--- src/rtl/coarse_tile_scheduler_if.sv ---
// Shade-request / shade-result / pixel-write bundle for the coarse tile scheduler.
// master = scheduler side; slave = shader dispatch + tile colour buffer side.
interface coarse_tile_scheduler_if #(
  parameter int COORD_W = 8,
  parameter int DATA_W  = 32
);
  logic               req_valid;
  logic               req_ready;
  logic [COORD_W-1:0] req_cen_x;
  logic [COORD_W-1:0] req_cen_y;
  logic [COORD_W-1:0] req_group_id;

  logic               rsp_valid;
  logic               rsp_ready;
  logic [DATA_W-1:0]  rsp_data;

  logic               wr_valid;
  logic               wr_ready;
  logic [COORD_W-1:0] wr_x;
  logic [COORD_W-1:0] wr_y;
  logic [DATA_W-1:0]  wr_data;

  modport master (
    output req_valid, req_cen_x, req_cen_y, req_group_id,
    input  req_ready,
    input  rsp_valid, rsp_data,
    output rsp_ready,
    output wr_valid, wr_x, wr_y, wr_data,
    input  wr_ready
  );

  modport slave (
    input  req_valid, req_cen_x, req_cen_y, req_group_id,
    output req_ready,
    output rsp_valid, rsp_data,
    input  rsp_ready,
    input  wr_valid, wr_x, wr_y, wr_data,
    output wr_ready
  );
endinterface

--- src/rtl/coarse_tile_scheduler.sv ---
// Coarse pixel shading sequencer for one tile: one centroid request per group,
// then the shaded result is broadcast as per-pixel writes over the group.
// Ports: clk, rst (sync, active high), start, rate_log2 (0=1x1,1=2x2,2/3=4x4),
//   busy, done, bus (req/rsp/wr handshakes, master modport).
// Optional: COARSE_SCHED_COVERAGE_EN adds cov_mask (bit y*TILE_W+x, sampled on
//   start); uncovered groups are skipped and uncovered pixels are not written.
module coarse_tile_scheduler #(
  parameter int TILE_W  = 16,
  parameter int TILE_H  = 16,
  parameter int COORD_W = 8,
  parameter int DATA_W  = 32
) (
  input  logic                     clk,
  input  logic                     rst,
  input  logic                     start,
  input  logic [1:0]               rate_log2,
`ifdef COARSE_SCHED_COVERAGE_EN
  input  logic [TILE_W*TILE_H-1:0] cov_mask,
`endif
  output logic                     busy,
  output logic                     done,
  coarse_tile_scheduler_if.master  bus
);

  typedef enum logic [2:0] {
    S_IDLE,
    S_REQ,
    S_WAIT,
    S_WRITE,
    S_DONE
  } state_t;

  // Last group index per rate, and groups per row (mod 2^COORD_W).
  localparam logic [COORD_W-1:0] GXM0 = COORD_W'(TILE_W - 1);
  localparam logic [COORD_W-1:0] GXM1 = COORD_W'(TILE_W / 2 - 1);
  localparam logic [COORD_W-1:0] GXM2 = COORD_W'(TILE_W / 4 - 1);
  localparam logic [COORD_W-1:0] GYM0 = COORD_W'(TILE_H - 1);
  localparam logic [COORD_W-1:0] GYM1 = COORD_W'(TILE_H / 2 - 1);
  localparam logic [COORD_W-1:0] GYM2 = COORD_W'(TILE_H / 4 - 1);
  localparam logic [COORD_W-1:0] GPR0 = COORD_W'(TILE_W);
  localparam logic [COORD_W-1:0] GPR1 = COORD_W'(TILE_W / 2);
  localparam logic [COORD_W-1:0] GPR2 = COORD_W'(TILE_W / 4);

  state_t             state_q, state_d;
  logic [1:0]         r_q, r_d;
  logic [COORD_W-1:0] gx_q, gx_d;
  logic [COORD_W-1:0] gy_q, gy_d;
  logic [COORD_W-1:0] sx_q, sx_d;
  logic [COORD_W-1:0] sy_q, sy_d;
  logic [DATA_W-1:0]  data_q, data_d;

  logic [COORD_W-1:0] gx_max;
  logic [COORD_W-1:0] gy_max;
  logic [COORD_W-1:0] gpr;
  logic [COORD_W-1:0] s_max;
  logic [COORD_W-1:0] half;
  logic [COORD_W-1:0] base_x;
  logic [COORD_W-1:0] base_y;
  logic [COORD_W-1:0] gx_nx;
  logic [COORD_W-1:0] gy_nx;
  logic               last_grp;

  logic               grp_cov;
  logic               pix_cov;
  logic               any_cov;

  always_comb begin
    case (r_q)
      2'd0: begin
        gx_max = GXM0;
        gy_max = GYM0;
        gpr    = GPR0;
        s_max  = '0;
        half   = '0;
      end
      2'd1: begin
        gx_max = GXM1;
        gy_max = GYM1;
        gpr    = GPR1;
        s_max  = COORD_W'(1);
        half   = COORD_W'(1);
      end
      default: begin
        gx_max = GXM2;
        gy_max = GYM2;
        gpr    = GPR2;
        s_max  = COORD_W'(3);
        half   = COORD_W'(2);
      end
    endcase
  end

  assign base_x   = gx_q << r_q;
  assign base_y   = gy_q << r_q;
  assign last_grp = (gx_q == gx_max) && (gy_q == gy_max);
  assign gx_nx    = (gx_q == gx_max) ? '0 : gx_q + 1'b1;
  assign gy_nx    = (gx_q == gx_max) ? gy_q + 1'b1 : gy_q;

`ifdef COARSE_SCHED_COVERAGE_EN
  localparam int NPIX = TILE_W * TILE_H;
  localparam int IW   = (NPIX > 1) ? $clog2(NPIX) : 1;

  logic [NPIX-1:0] mask_q;

  always_ff @(posedge clk) begin
    if (rst) begin
      mask_q <= '0;
    end else if (state_q == S_IDLE && start) begin
      mask_q <= cov_mask;
    end
  end

  assign any_cov = |mask_q;

  // A group counts as covered if any pixel whose group coordinate
  // matches (gx,gy) at the current rate is set in the mask.
  always_comb begin
    grp_cov = 1'b0;
    for (int y = 0; y < TILE_H; y++) begin
      for (int x = 0; x < TILE_W; x++) begin
        if (mask_q[IW'(y * TILE_W + x)] &&
            (COORD_W'(x >> r_q) == gx_q) &&
            (COORD_W'(y >> r_q) == gy_q)) begin
          grp_cov = 1'b1;
        end
      end
    end
  end

  always_comb begin
    pix_cov = mask_q[IW'(int'(bus.wr_y) * TILE_W + int'(bus.wr_x))];
  end
`else
  assign any_cov = 1'b1;
  assign grp_cov = 1'b1;
  assign pix_cov = 1'b1;
`endif

  always_ff @(posedge clk) begin
    if (rst) begin
      state_q <= S_IDLE;
      r_q     <= '0;
      gx_q    <= '0;
      gy_q    <= '0;
      sx_q    <= '0;
      sy_q    <= '0;
      data_q  <= '0;
    end else begin
      state_q <= state_d;
      r_q     <= r_d;
      gx_q    <= gx_d;
      gy_q    <= gy_d;
      sx_q    <= sx_d;
      sy_q    <= sy_d;
      data_q  <= data_d;
    end
  end

  always_comb begin
    state_d = state_q;
    r_d     = r_q;
    gx_d    = gx_q;
    gy_d    = gy_q;
    sx_d    = sx_q;
    sy_d    = sy_q;
    data_d  = data_q;
    case (state_q)
      S_IDLE: begin
        if (start) begin
          r_d     = (rate_log2 == 2'd3) ? 2'd2 : rate_log2;
          gx_d    = '0;
          gy_d    = '0;
          sx_d    = '0;
          sy_d    = '0;
          state_d = S_REQ;
        end
      end
      S_REQ: begin
        if (!any_cov) begin
          state_d = S_DONE;
        end else if (!grp_cov) begin
          // Empty group: step over it without a request.
          if (last_grp) begin
            state_d = S_DONE;
          end else begin
            gx_d = gx_nx;
            gy_d = gy_nx;
          end
        end else if (bus.req_ready) begin
          state_d = S_WAIT;
        end
      end
      S_WAIT: begin
        if (bus.rsp_valid) begin
          data_d  = bus.rsp_data;
          sx_d    = '0;
          sy_d    = '0;
          state_d = S_WRITE;
        end
      end
      S_WRITE: begin
        // Uncovered pixels advance without a handshake.
        if (bus.wr_ready || !pix_cov) begin
          if (sx_q == s_max) begin
            sx_d = '0;
            if (sy_q == s_max) begin
              sy_d = '0;
              if (last_grp) begin
                state_d = S_DONE;
              end else begin
                gx_d    = gx_nx;
                gy_d    = gy_nx;
                state_d = S_REQ;
              end
            end else begin
              sy_d = sy_q + 1'b1;
            end
          end else begin
            sx_d = sx_q + 1'b1;
          end
        end
      end
      S_DONE: begin
        state_d = S_IDLE;
      end
      default: begin
        state_d = S_IDLE;
      end
    endcase
  end

  // All outputs are decoded from registered state only.
  assign busy             = (state_q != S_IDLE);
  assign done             = (state_q == S_DONE);
  assign bus.req_valid    = (state_q == S_REQ) && grp_cov;
  assign bus.req_cen_x    = base_x + half;
  assign bus.req_cen_y    = base_y + half;
  assign bus.req_group_id = gy_q * gpr + gx_q;
  assign bus.rsp_ready    = (state_q == S_WAIT);
  assign bus.wr_valid     = (state_q == S_WRITE) && pix_cov;
  assign bus.wr_x         = base_x + sx_q;
  assign bus.wr_y         = base_y + sy_q;
  assign bus.wr_data      = data_q;

endmodule
--- src/flat_wrapper.sv ---
// flat-port wrapper written by rule: the top's interface ports become plain ports
module coarse_tile_scheduler_flat 
#(
  parameter int TILE_W  = 16,
  parameter int TILE_H  = 16,
  parameter int COORD_W = 8,
  parameter int DATA_W  = 32
)
  (clk, rst, start, rate_log2, busy, done, bus_req_valid, bus_req_cen_x, bus_req_cen_y, bus_req_group_id, bus_req_ready, bus_rsp_valid, bus_rsp_data, bus_rsp_ready, bus_wr_valid, bus_wr_x, bus_wr_y, bus_wr_data, bus_wr_ready);
  coarse_tile_scheduler_if #(.COORD_W(COORD_W), .DATA_W(DATA_W)) bus_i ();
  input  logic clk;
  input  logic rst;
  input  logic start;
  input  logic [1:0] rate_log2;
  output logic busy;
  output logic done;
  output wire logic [$bits(bus_i.req_valid)-1:0] bus_req_valid;
  output wire logic [$bits(bus_i.req_cen_x)-1:0] bus_req_cen_x;
  output wire logic [$bits(bus_i.req_cen_y)-1:0] bus_req_cen_y;
  output wire logic [$bits(bus_i.req_group_id)-1:0] bus_req_group_id;
  input wire logic [$bits(bus_i.req_ready)-1:0] bus_req_ready;
  input wire logic [$bits(bus_i.rsp_valid)-1:0] bus_rsp_valid;
  input wire logic [$bits(bus_i.rsp_data)-1:0] bus_rsp_data;
  output wire logic [$bits(bus_i.rsp_ready)-1:0] bus_rsp_ready;
  output wire logic [$bits(bus_i.wr_valid)-1:0] bus_wr_valid;
  output wire logic [$bits(bus_i.wr_x)-1:0] bus_wr_x;
  output wire logic [$bits(bus_i.wr_y)-1:0] bus_wr_y;
  output wire logic [$bits(bus_i.wr_data)-1:0] bus_wr_data;
  input wire logic [$bits(bus_i.wr_ready)-1:0] bus_wr_ready;
  assign bus_req_valid = bus_i.req_valid;
  assign bus_req_cen_x = bus_i.req_cen_x;
  assign bus_req_cen_y = bus_i.req_cen_y;
  assign bus_req_group_id = bus_i.req_group_id;
  assign bus_i.req_ready = bus_req_ready;
  assign bus_i.rsp_valid = bus_rsp_valid;
  assign bus_i.rsp_data = bus_rsp_data;
  assign bus_rsp_ready = bus_i.rsp_ready;
  assign bus_wr_valid = bus_i.wr_valid;
  assign bus_wr_x = bus_i.wr_x;
  assign bus_wr_y = bus_i.wr_y;
  assign bus_wr_data = bus_i.wr_data;
  assign bus_i.wr_ready = bus_wr_ready;
  coarse_tile_scheduler #(.TILE_W(TILE_W), .TILE_H(TILE_H), .COORD_W(COORD_W), .DATA_W(DATA_W)) u_core (.clk(clk), .rst(rst), .start(start), .rate_log2(rate_log2), .busy(busy), .done(done), .bus(bus_i));
endmodule
--- config.mk ---
export PLATFORM = ihp-sg13g2
export DESIGN_NAME = coarse_tile_scheduler_flat
export DESIGN_NICKNAME = d
export VERILOG_FILES = /design/src/rtl/coarse_tile_scheduler_if.sv /design/src/rtl/coarse_tile_scheduler.sv /design/src/flat_wrapper.sv
export SDC_FILE = /design/constraint.sdc
export NUM_CORES = 1
export LEC_CHECK = 0
export ABC_AREA = 1
export BUFFER_PORTS_ARGS = -buffer_cell sg13g2_buf_2
export CAP_MARGIN = 20
export CELL_PAD_IN_SITES_DETAIL_PLACEMENT = 2
export CELL_PAD_IN_SITES_GLOBAL_PLACEMENT = 2
export CORE_MARGIN = 20
export CORE_UTILIZATION = 34
export CTS_CLUSTER_DIAMETER = 30
export CTS_CLUSTER_SIZE = 5
export DETAILED_ROUTE_END_ITERATION = 10
export GPL_ROUTABILITY_DRIVEN = 0
export PLACE_DENSITY_LB_ADDON = 0.1
export SLEW_MARGIN = 30
export SYNTH_ARGS = -nofsm -noshare
export SYNTH_HDL_FRONTEND = slang
export SYNTH_SLANG_ARGS = --single-unit
--- constraint.sdc ---
create_clock -name clk -period 1.75 [get_ports clk]
set_clock_uncertainty 0.05 [all_clocks]
set_input_delay 0.175 -clock clk [delete_from_list [all_inputs] [get_ports clk]]
set_output_delay 0.175 -clock clk [all_outputs]
set_load 0.005 [all_outputs]
* Word-level counts from Yosys, hierarchy flattened
Index checks and enable logic that the tools add are counted.
Storage, ports and cells: bits in registers 69, input bits 40, output and inout port bits 77
Operators by class: add/subtract/negate cells 9, multipliers 1, eq/ne operators 18, shift operators 2, multiplexer cells 34, reduce and logical (&&, ||, !) cells 13
Operators with widths (number):
- 2-to-1 mux 8 bit | 17
- case mux 8 bit (3 select lines) | 2
- adder 8 x 1 -> 8 bit, second input constant | 4
- case mux 8 bit (2 select lines) | 2
- adder 8 bit | 3
- 2-to-1 mux 3 bit | 7
- adder 8 x 2 -> 8 bit | 2
- equality test 8 x 2 -> 1 bit | 2
- equality test 8 x 4 -> 1 bit | 2
- left shift 8 x 2 -> 8 bit | 2
- case mux 3 bit (4 select lines) | 1
- AND reduction 6 bit | 2
- != test 2 bit, second input constant | 5
- case mux 5 bit (2 select lines) | 1
- multiplier 8 x 5 -> 8 bit | 1
- case mux 2 bit (2 select lines) | 2
- case mux 4 bit (2 select lines) | 1
- AND reduction 7 bit | 1
- equality test 3 x 2 -> 1 bit, second input constant | 2
- != test 2 x 1 -> 1 bit, second input constant | 3
- nonzero test 3 bit | 2
- AND reduction 5 bit | 1
- AND reduction 2 bit | 2
- AND reduction 4 bit | 1
- 9 further kinds | 9

* Depth between registers and ports, before layout
Gate-level depths: netlist of run 1.
depth in word-level cells 9, depth in mapped cells 19, depth with buffers taken out 18

* Worst setup path before layout of run 1
OpenSTA, ideal clock, no wires.
kind register -> output, from register u_core.r_q[1], to output bus_wr_y[7], arrival 1.298 ns, data required time 1.525 ns, slack 0.227 ns, cell stages (with the launch flop) 19, cell sequence dfrbpq_1 -> buf_8 -> nor2_2 -> inv_4 -> nor2_2 -> nand2_2 -> o21ai_1 -> nand2_1 -> nand2_2 -> nand2_2 -> nand2_2 -> nand2_2 -> nand2_2 -> nand2_2 -> nand2_2 -> nand2_2 -> nand2_2 -> nand2_2 -> nand2_1
On the way: longest elaborated chain between the ends 2
RTL lines:
- start, declared | line coarse_tile_scheduler.sv:45 | logic [1:0] r_q, r_d;
- start signal, assigned | line coarse_tile_scheduler.sv:150 | r_q <= r_d;
- left shift 8 x 2 -> 8 bit | line coarse_tile_scheduler.sv:94 | assign base_y = gy_q << r_q;
- adder 8 bit | line coarse_tile_scheduler.sv:242 | assign bus.wr_y = base_y + sy_q;
- end, declared | line flat_wrapper.sv:27 | output wire logic [$bits(bus_i.wr_y)-1:0] bus_wr_y;
No other way between the ends.

* Final worst setup path of run 1
from register u_core.r_q[0], to output bus_wr_y[7]
The elaborated chain is that of the path after synthesis.

==> summary.txt, run 1 <==
CTS
  • Clock Latency Late Sink: 300 ps
  • H-tree lvl count: 4
  • CTS tree: done
  • Clock Tree Root: buf_8
  • CTS clock-pin slew for the worst setup and hold paths: 30 ps
  • CTS sink count: 69
  • Num CTS Buffers: 17
  • Clk buf depth: 2

Timing
  • Hold Violations, Final: 0
  • Setup WS post-layout: -321 ps
  • Worst slew margin: 0.826
  • Worst hold margin: 34.8 ps
  • Final setup fails: 26
  • Minimum clock period after layout: 2070 ps
  • Final period utilization: 1.18
  • Unrepaired setup endpoints after global routing: true
  • Max Freq: 483 MHz
  • Max Transition Viols Final: 0
  • Max-fanout violation count: 1
  • Slew at the pin closest to its max-slew limit: 437 ps

Power
  • Comb pwr share: 0.345
  • LEAKAGE: 778 nW
  • PwrDens: 584 mW/mm^2
  • Switching share of power: 0.307
  • Pint: 0.00483 W
  • Sequential Power Share: 0.368
  • Switch Pwr: 0.00214 W
  • Worst VDD drop: 0.0136 V
  • Clk pwr share: 0.288

Yosys
  • Synthesized cell area: 0.00839 mm^2
  • Synth cell count leaders: nand2_1, inv_1, dfrbpq_1
  • Register area share after synthesis: 0.403
  • Top FF cell, synth: dfrbpq_1
  • Mapped Cells: 621
  • Distinct cells, synth: 34
  • Flip-flop and latch count after synthesis: 69
  • Synthesis Warnings: 1
  • Largest cells by area after synthesis: dfrbpq_1, nand2_1, o21ai_1
  • Top cell type's share of synthesized area: 0.403
  • Cell taking the most area after synthesis: dfrbpq_1
  • Syn_area_per_cell: 13.5 um^2
  • Top-count cell post-synth: nand2_1

Global routing
  • Number of global-route vias before repair: 5,531
  • GRT Resource Usage Total: 0.0909
  • Largest net degree at the start of global routing: 17
  • Remaining Overflow, GRT: 0
  • First-pass GRT wire length: 40,300 um
  • Initial antenna violation count: 0

Placement
  • Hpwl dp: 19,400 um
  • I/O Buffers: 116

Detailed routing
  • Routed vias/inst: 5.49
  • Via count: 5,165
  • Drt pass-1 iters: 4
  • DRT antenna net count: 0
  • Drt drc: 0
  • Final wirelength: 27,400 um
  • WL/cell: 29.2 um
  • Initial DRC count: 273

Status
  • Status: finished with violations
  • Violated checks: fanout limit, setup timing

Job
  • Max-cap violations: 0

Die
  • Core Box Area: 0.0237 mm^2
  • Chip height: 197 um
  • Std-Cell Rows: 40
  • Starting Density: 0.355
  • IO Count: 117
  • Die ar.: 0.0388 mm^2
  • Die Wd: 197 um
  • Well Taps: 0

Worst setup path
  • Crit Path Max Fanout: 7
  • Startpoint Class: flop
  • CP required: 1520 ps
  • CP Class: flop to output pin
  • Worst setup EP type: output pin
  • WP data arrival: 1850 ps

Cells and area
  • Area growth, synth to finish: 42.5%
  • Share of post-route cells with drive strength above 1: 0.308
  • Post-layout util: 0.505
  • Multi-input combinational cell area: 0.00435 mm^2
  • Final #Nets: 972
  • Sequential cell area: 0.00339 mm^2
  • Fillers: 1,615
  • # diodes: 0

Min path
  • Worst Hold Class: input port to flop
==> cells by family (layout without fill, tap and decap cells) <==
kind of cell    after synthesis  in the layout  synth area share
simple gates                246            246             0.254
buf+inv                     118            370             0.103
flops                        69             69             0.403
compound gates              144            144             0.165
other cells                   1             69          0.000865
xor+xnor                     43             43            0.0744
==> flip-flops by register name, indices dropped and copies added (netlist names) <==
signal	flops
u_core.state_q	3
u_core.gy_q	8
u_core.sx_q	8
u_core.bus.wr_data	32
u_core.gx_q	8
u_core.r_q	2
u_core.sy_q	8
==> cell usage in the layout, fill, tap and decap left out, drive strengths merged <==
cell type / instances
nor4: 5
xor2: 14
tiehi: 69
a22oi: 7
nor2: 62
and3: 2
buf: 271
a21oi: 71
a21o: 2
dfrbpq: 69
a221oi: 1
nor3: 24
xnor2: 29
nand2b: 10
inv: 99
nor2b: 8
nand3b: 1
o21ai: 63
nand4: 5
and2: 2
nand2: 107
nand3: 20
==> final timing paths <==
path / startpoint / end / slack [ps] / cells after the start
hold / removal: rst / u_core.sy_q[7] / 30 / 2
hold reg to reg: u_core.bus.wr_data[30] / u_core.bus.wr_data[30] / 240 / 2
setup reg to reg: u_core.r_q[1] / u_core.gy_q[0] / -90 / 15
setup / recovery: u_core.r_q[0] / bus_wr_y[7] / -320 / 17
==> layout make-up <==
class / count / area share
sequential: 69 / 0.283
clock inverter: 11 / 0.00501
clock buffer: 17 / 0.0627
multi-input combinational: 433 / 0.364
timing repair buffer: 254 / 0.197
tie: 69 / 0.0419
inverter: 88 / 0.0467
==> worst max-delay path, stage by stage, from the launching register on <==
cell      delay [ps]
dfrbpq_2         230
buf_8            110
inv_8             40
nand2_2           50
nand2_2           80
o21ai_1          190
xnor2_1          220
nand2_2          100
nand2_2           50
nand2_2           50
nand2_2           50
nand2_2           50
nand2_2           50
nand2_2           60
nand2_2           40
nand2_2           60
nand2_2           40
buf_2             80
==> through the flow <==
stage          setup TNS, ps  instance area, um^2  instances  power [W]  setup WS, ps
2_1_floorplan              0                 8880        689    0.00367           227
3_3_place_gp               0                10100        843    0.00439          60.7
3_5_place_dp           -51.1                10100        843    0.00446         -24.6
4_1_cts                -1520                11600        930    0.00664          -191
5_1_grt                -6970                12000        941    0.00732          -424
6_report               -3080                12000        941    0.00698          -321
==> power groups by stage <==
stage	clock network [W]	logic (W)	registers (W)
3_5_place_dp	0	0.00189	0.00257
6_report	0.00201	0.00241	0.00256
2_1_floorplan	0	0.00114	0.00253
4_1_cts	0.00202	0.00206	0.00256
3_3_place_gp	0	0.00184	0.00256
5_1_grt	0.00211	0.00263	0.00258
==> timing repair <==
item                                    in CTS  in global routing
setup buffers                               60                 34
pin swaps                                   28                 41
hold buffers                                 0                  0
gates cloned                                 0                  0
resized for setup                           41                 57
endpoints found under the setup margin      20                 37
==> metal layers <==
layer   track usage  wire length [um]
Metal5            0                 0
Metal2        0.242             15400
Metal3        0.132             11100
Metal4      0.00194              1010
No activity file was read; power rests on OpenSTA's default activity.
==> run 2, diff against run 1 <==
==> constraint.sdc (replaced) <==
create_clock -name clk -period 1.75 [get_ports clk]
set_clock_uncertainty 0.05 [all_clocks]
set_input_delay 0.35 -clock clk [delete_from_list [all_inputs] [get_ports clk]]
set_output_delay 0.35 -clock clk [all_outputs]
set_load 0.005 [all_outputs]
==> run 2 against run 1 <==
Against the previous run: routed wire length is 12% higher; highest routed layer unchanged; via count is 8.6% higher; the run still ends with fanout limit, setup timing unresolved; critical endpoint is now bus_wr_x[7]; register-to-register slack worse by 220 ps; largest cell class unchanged; critical path type unchanged; combinational power is 4% higher.
==> summary.txt, run 2 (synthesized netlist as in run 1, its figures left out) <==
Timing
  • Unrepaired setup endpoints after global routing: true
  • Hold Violations, Final: 0 (unchanged)
  • Final setup fails: 51 (+96%)
  • Setup TNS: -12,250 ps (-9170 ps)
  • Max Transition Viols Final: 0 (unchanged)
  • Slew at the pin closest to its max-slew limit: 418 ps (-18.2 ps)
  • Max Freq: 428 MHz (-11%)
  • Setup WS post-layout: -589 ps (-268 ps)
  • Worst slew margin: 0.833 (+0.00725)
  • Minimum clock period after layout: 2340 ps (+268 ps)
  • Max-fanout violation count: 1 (unchanged)
  • Final period utilization: 1.34 (+0.153)

Global routing
  • Remaining Overflow, GRT: 0 (unchanged)
  • Initial antenna violation count: 0 (unchanged)
  • Number of global-route vias before repair: 5,574 (+0.78%)
  • Largest net degree at the start of global routing: 17 (unchanged)
  • GRT Resource Usage Total: 0.0904 (-0.000475)
  • First-pass GRT wire length: 40,100 um (-0.52%)

Power
  • PwrDens: 575 mW/mm^2 (-1.5%)
  • LEAKAGE: 764 nW (-1.8%)
  • Worst VDD drop: 0.0136 V (about the same)

Die
  • Well Taps: 0 (unchanged)
  • Std-Cell Rows: 40 (unchanged)
  • Starting Density: 0.355 (unchanged)
  • Die Wd: 197 um (unchanged)
  • Chip height: 197 um (unchanged)
  • IO Count: 117 (unchanged)
  • Core Box Area: 0.0237 mm^2 (unchanged)
  • Die ar.: 0.0388 mm^2 (unchanged)

Detailed routing
  • Drt drc: 0 (unchanged)
  • Routed vias/inst: 5.67 (+3.2%)
  • DRT antenna net count: 0 (unchanged)
  • Drt pass-1 iters: 4 (unchanged)
  • Metal3 Wirelength: 12,000 um (+8.4%)
  • Metal4 WL: 1140 um (+13%)
  • WL/cell: 31.1 um (+6.6%)
  • Final wirelength: 30,800 um (+12%)
  • Initial DRC count: 299 (+9.5%)
  • Via count: 5,610 (+8.6%)
  • DRT Metal2 WL: 17,600 um (+15%)

Cells and area
  • Design Area, Final: 0.0123 mm^2 (+3.0%)
  • Most frequent cells in the layout: buf_1, buf_2, inv_1
  • Multi-input combinational cell area: 0.00434 mm^2 (-0.13%)
  • Share of post-route cells with drive strength above 1: 0.297 (-0.0112)
  • Sequential cell area: 0.00338 mm^2 (-0.16%)
  • Area growth, synth to finish: 46.8%
  • Fillers: 1,601 (-0.87%)
  • Max reg flops: 32 (unchanged)
  • Final #Nets: 1,021 (+5.0%)
  • Non-filler instance count after layout: 990 (+5.2%)
  • # diodes: 0 (unchanged)
  • Commonest non-fill, non-tap cell in the layout: buf_1

Job
  • Max-cap violations: 0 (unchanged)

Worst setup path
  • Reg2reg setup slack: -310 ps (-220 ps)
  • Critical Path Sink: bus_wr_x[7]
  • WP data arrival: 1940 ps (+90 ps)
  • Crit Path Max Fanout: 2 (-5)
  • Most used cell, CP: nand2_2
  • Critical Path Max Stage Delay: 230 ps (about the same)
  • Worst-path cell chain: inv_1 -> o21ai_1 -> buf_1 -> nand2_2 -> nor2_2 -> a21oi_2 -> nand2_2 -> nand3_1 -> nand2_2 -> nand2_2 -> nand2_2 -> nand2_2 -> nand2_2 -> nand2_2 -> nand2_2 -> nand2b_1 -> nand2_1 -> buf_2
  • Worst setup EP type: output pin
  • Startpoint Class: flop
  • Worst Reg2Reg Path Length in Cells: 16 (+1)
  • CP startpoint: u_core.gx_q[1]
  • CP max-delay cell: o21ai_1
  • CP required: 1350 ps (-170 ps)
  • Reg2reg start: u_core.r_q[0]
  • Worst R2R End: u_core.gy_q[7]
  • CP Class: flop to output pin

CTS
  • CTS sink count: 69 (unchanged)
  • CTS tree: done
  • Clk buf depth: 2 (unchanged)
  • Clock Tree Root: buf_8
  • H-tree lvl count: 4 (unchanged)
  • Clock Latency Late Sink: 300 ps (about the same)
  • CTS clock-pin slew for the worst setup and hold paths: 30 ps (about the same)
  • Num CTS Buffers: 17 (unchanged)
  • Hold_buf cts: 0 (unchanged)

Min path
  • Hold Path Depth: 2 (unchanged)
  • Worst Hold Class: input port to flop

Status
  • Status: finished with violations
  • Violated checks: fanout limit, setup timing

Placement
  • Area after DPL: 0.0107 mm^2 (+5.4%)
  • Pre-CTS WS: -180 ps (-155 ps)
  • DP Cell Count: 908 (+7.7%)
  • Hpwl dp: 20,400 um (+5.1%)
  • I/O Buffers: 116 (unchanged)
run 2: worst min path at each step:
stage / slack (ps) / from / endpoint
2_1_floorplan: 220 / u_core.bus.wr_data[0] / u_core.bus.wr_data[0]
3_3_place_gp: 220 / u_core.bus.wr_data[18] / u_core.bus.wr_data[18]
3_5_place_dp: 230 / u_core.bus.wr_data[29] / u_core.bus.wr_data[29]
4_1_cts: 190 / bus_rsp_data[19] / u_core.bus.wr_data[19]
5_1_grt: 180 / bus_rsp_data[16] / u_core.bus.wr_data[16]
6_report: 210 / rst / u_core.gy_q[4]
run 2: cell type report:
type                            instances  share of cell area
Clock buffer                           17              0.0609
Inverter                               88              0.0454
Multi-Input combinational cell        433               0.353
Tie cell                               69              0.0407
Sequential cell                        69               0.275
Clock inverter                         11             0.00486
Timing Repair Buffer                  303               0.221
run 2: worst max-delay path, delay by kind of cell, from the launching register on:
family | cells | cell delay [ps]
and+or+nand+nor | 13 | 830
buffers and inverters | 3 | 330
AOI/OAI and AO/OA | 2 | 290
DFF | 1 | 190
run 2: timing repair:
action                                  CTS  global route
endpoints found under the setup margin   39            46
setup buffers                            27            37
pin swaps                                13            29
resized for setup                        29            62
run 2: routing by layer:
| layer | vias up | GRT usage | share of wire |
|---|---|---|---|
| Metal5 | - | 0 | 0 |
| Metal4 | 0 | 0 | 0.037 |
| Metal3 | 154 | 0.129 | 0.39 |
| Metal2 | 2737 | 0.246 | 0.57 |
| Metal1 | 2719 | - | - |
run 2: metrics by stage:
| step | utilization | hold WS, ps | total power (W) |
|---|---|---|---|
| after floorplan | - | 223 | 0.00367 |
| after global placement | 0.452 | 224 | 0.00455 |
| after detailed placement | 0.452 | 235 | 0.00465 |
| after CTS | 0.499 | 188 | 0.00675 |
| after global routing | 0.520 | 180 | 0.00743 |
| final | 0.520 | 206 | 0.00708 |
run 2: report_power, final:
group / total, W / switching (W) / internal (W)
registers: 0.00255 / 0.000121 / 0.00243
clock network: 0.00201 / 0.000627 / 0.00139
logic: 0.00251 / 0.00146 / 0.00105
total: 0.00708 / 0.00221 / 0.00487
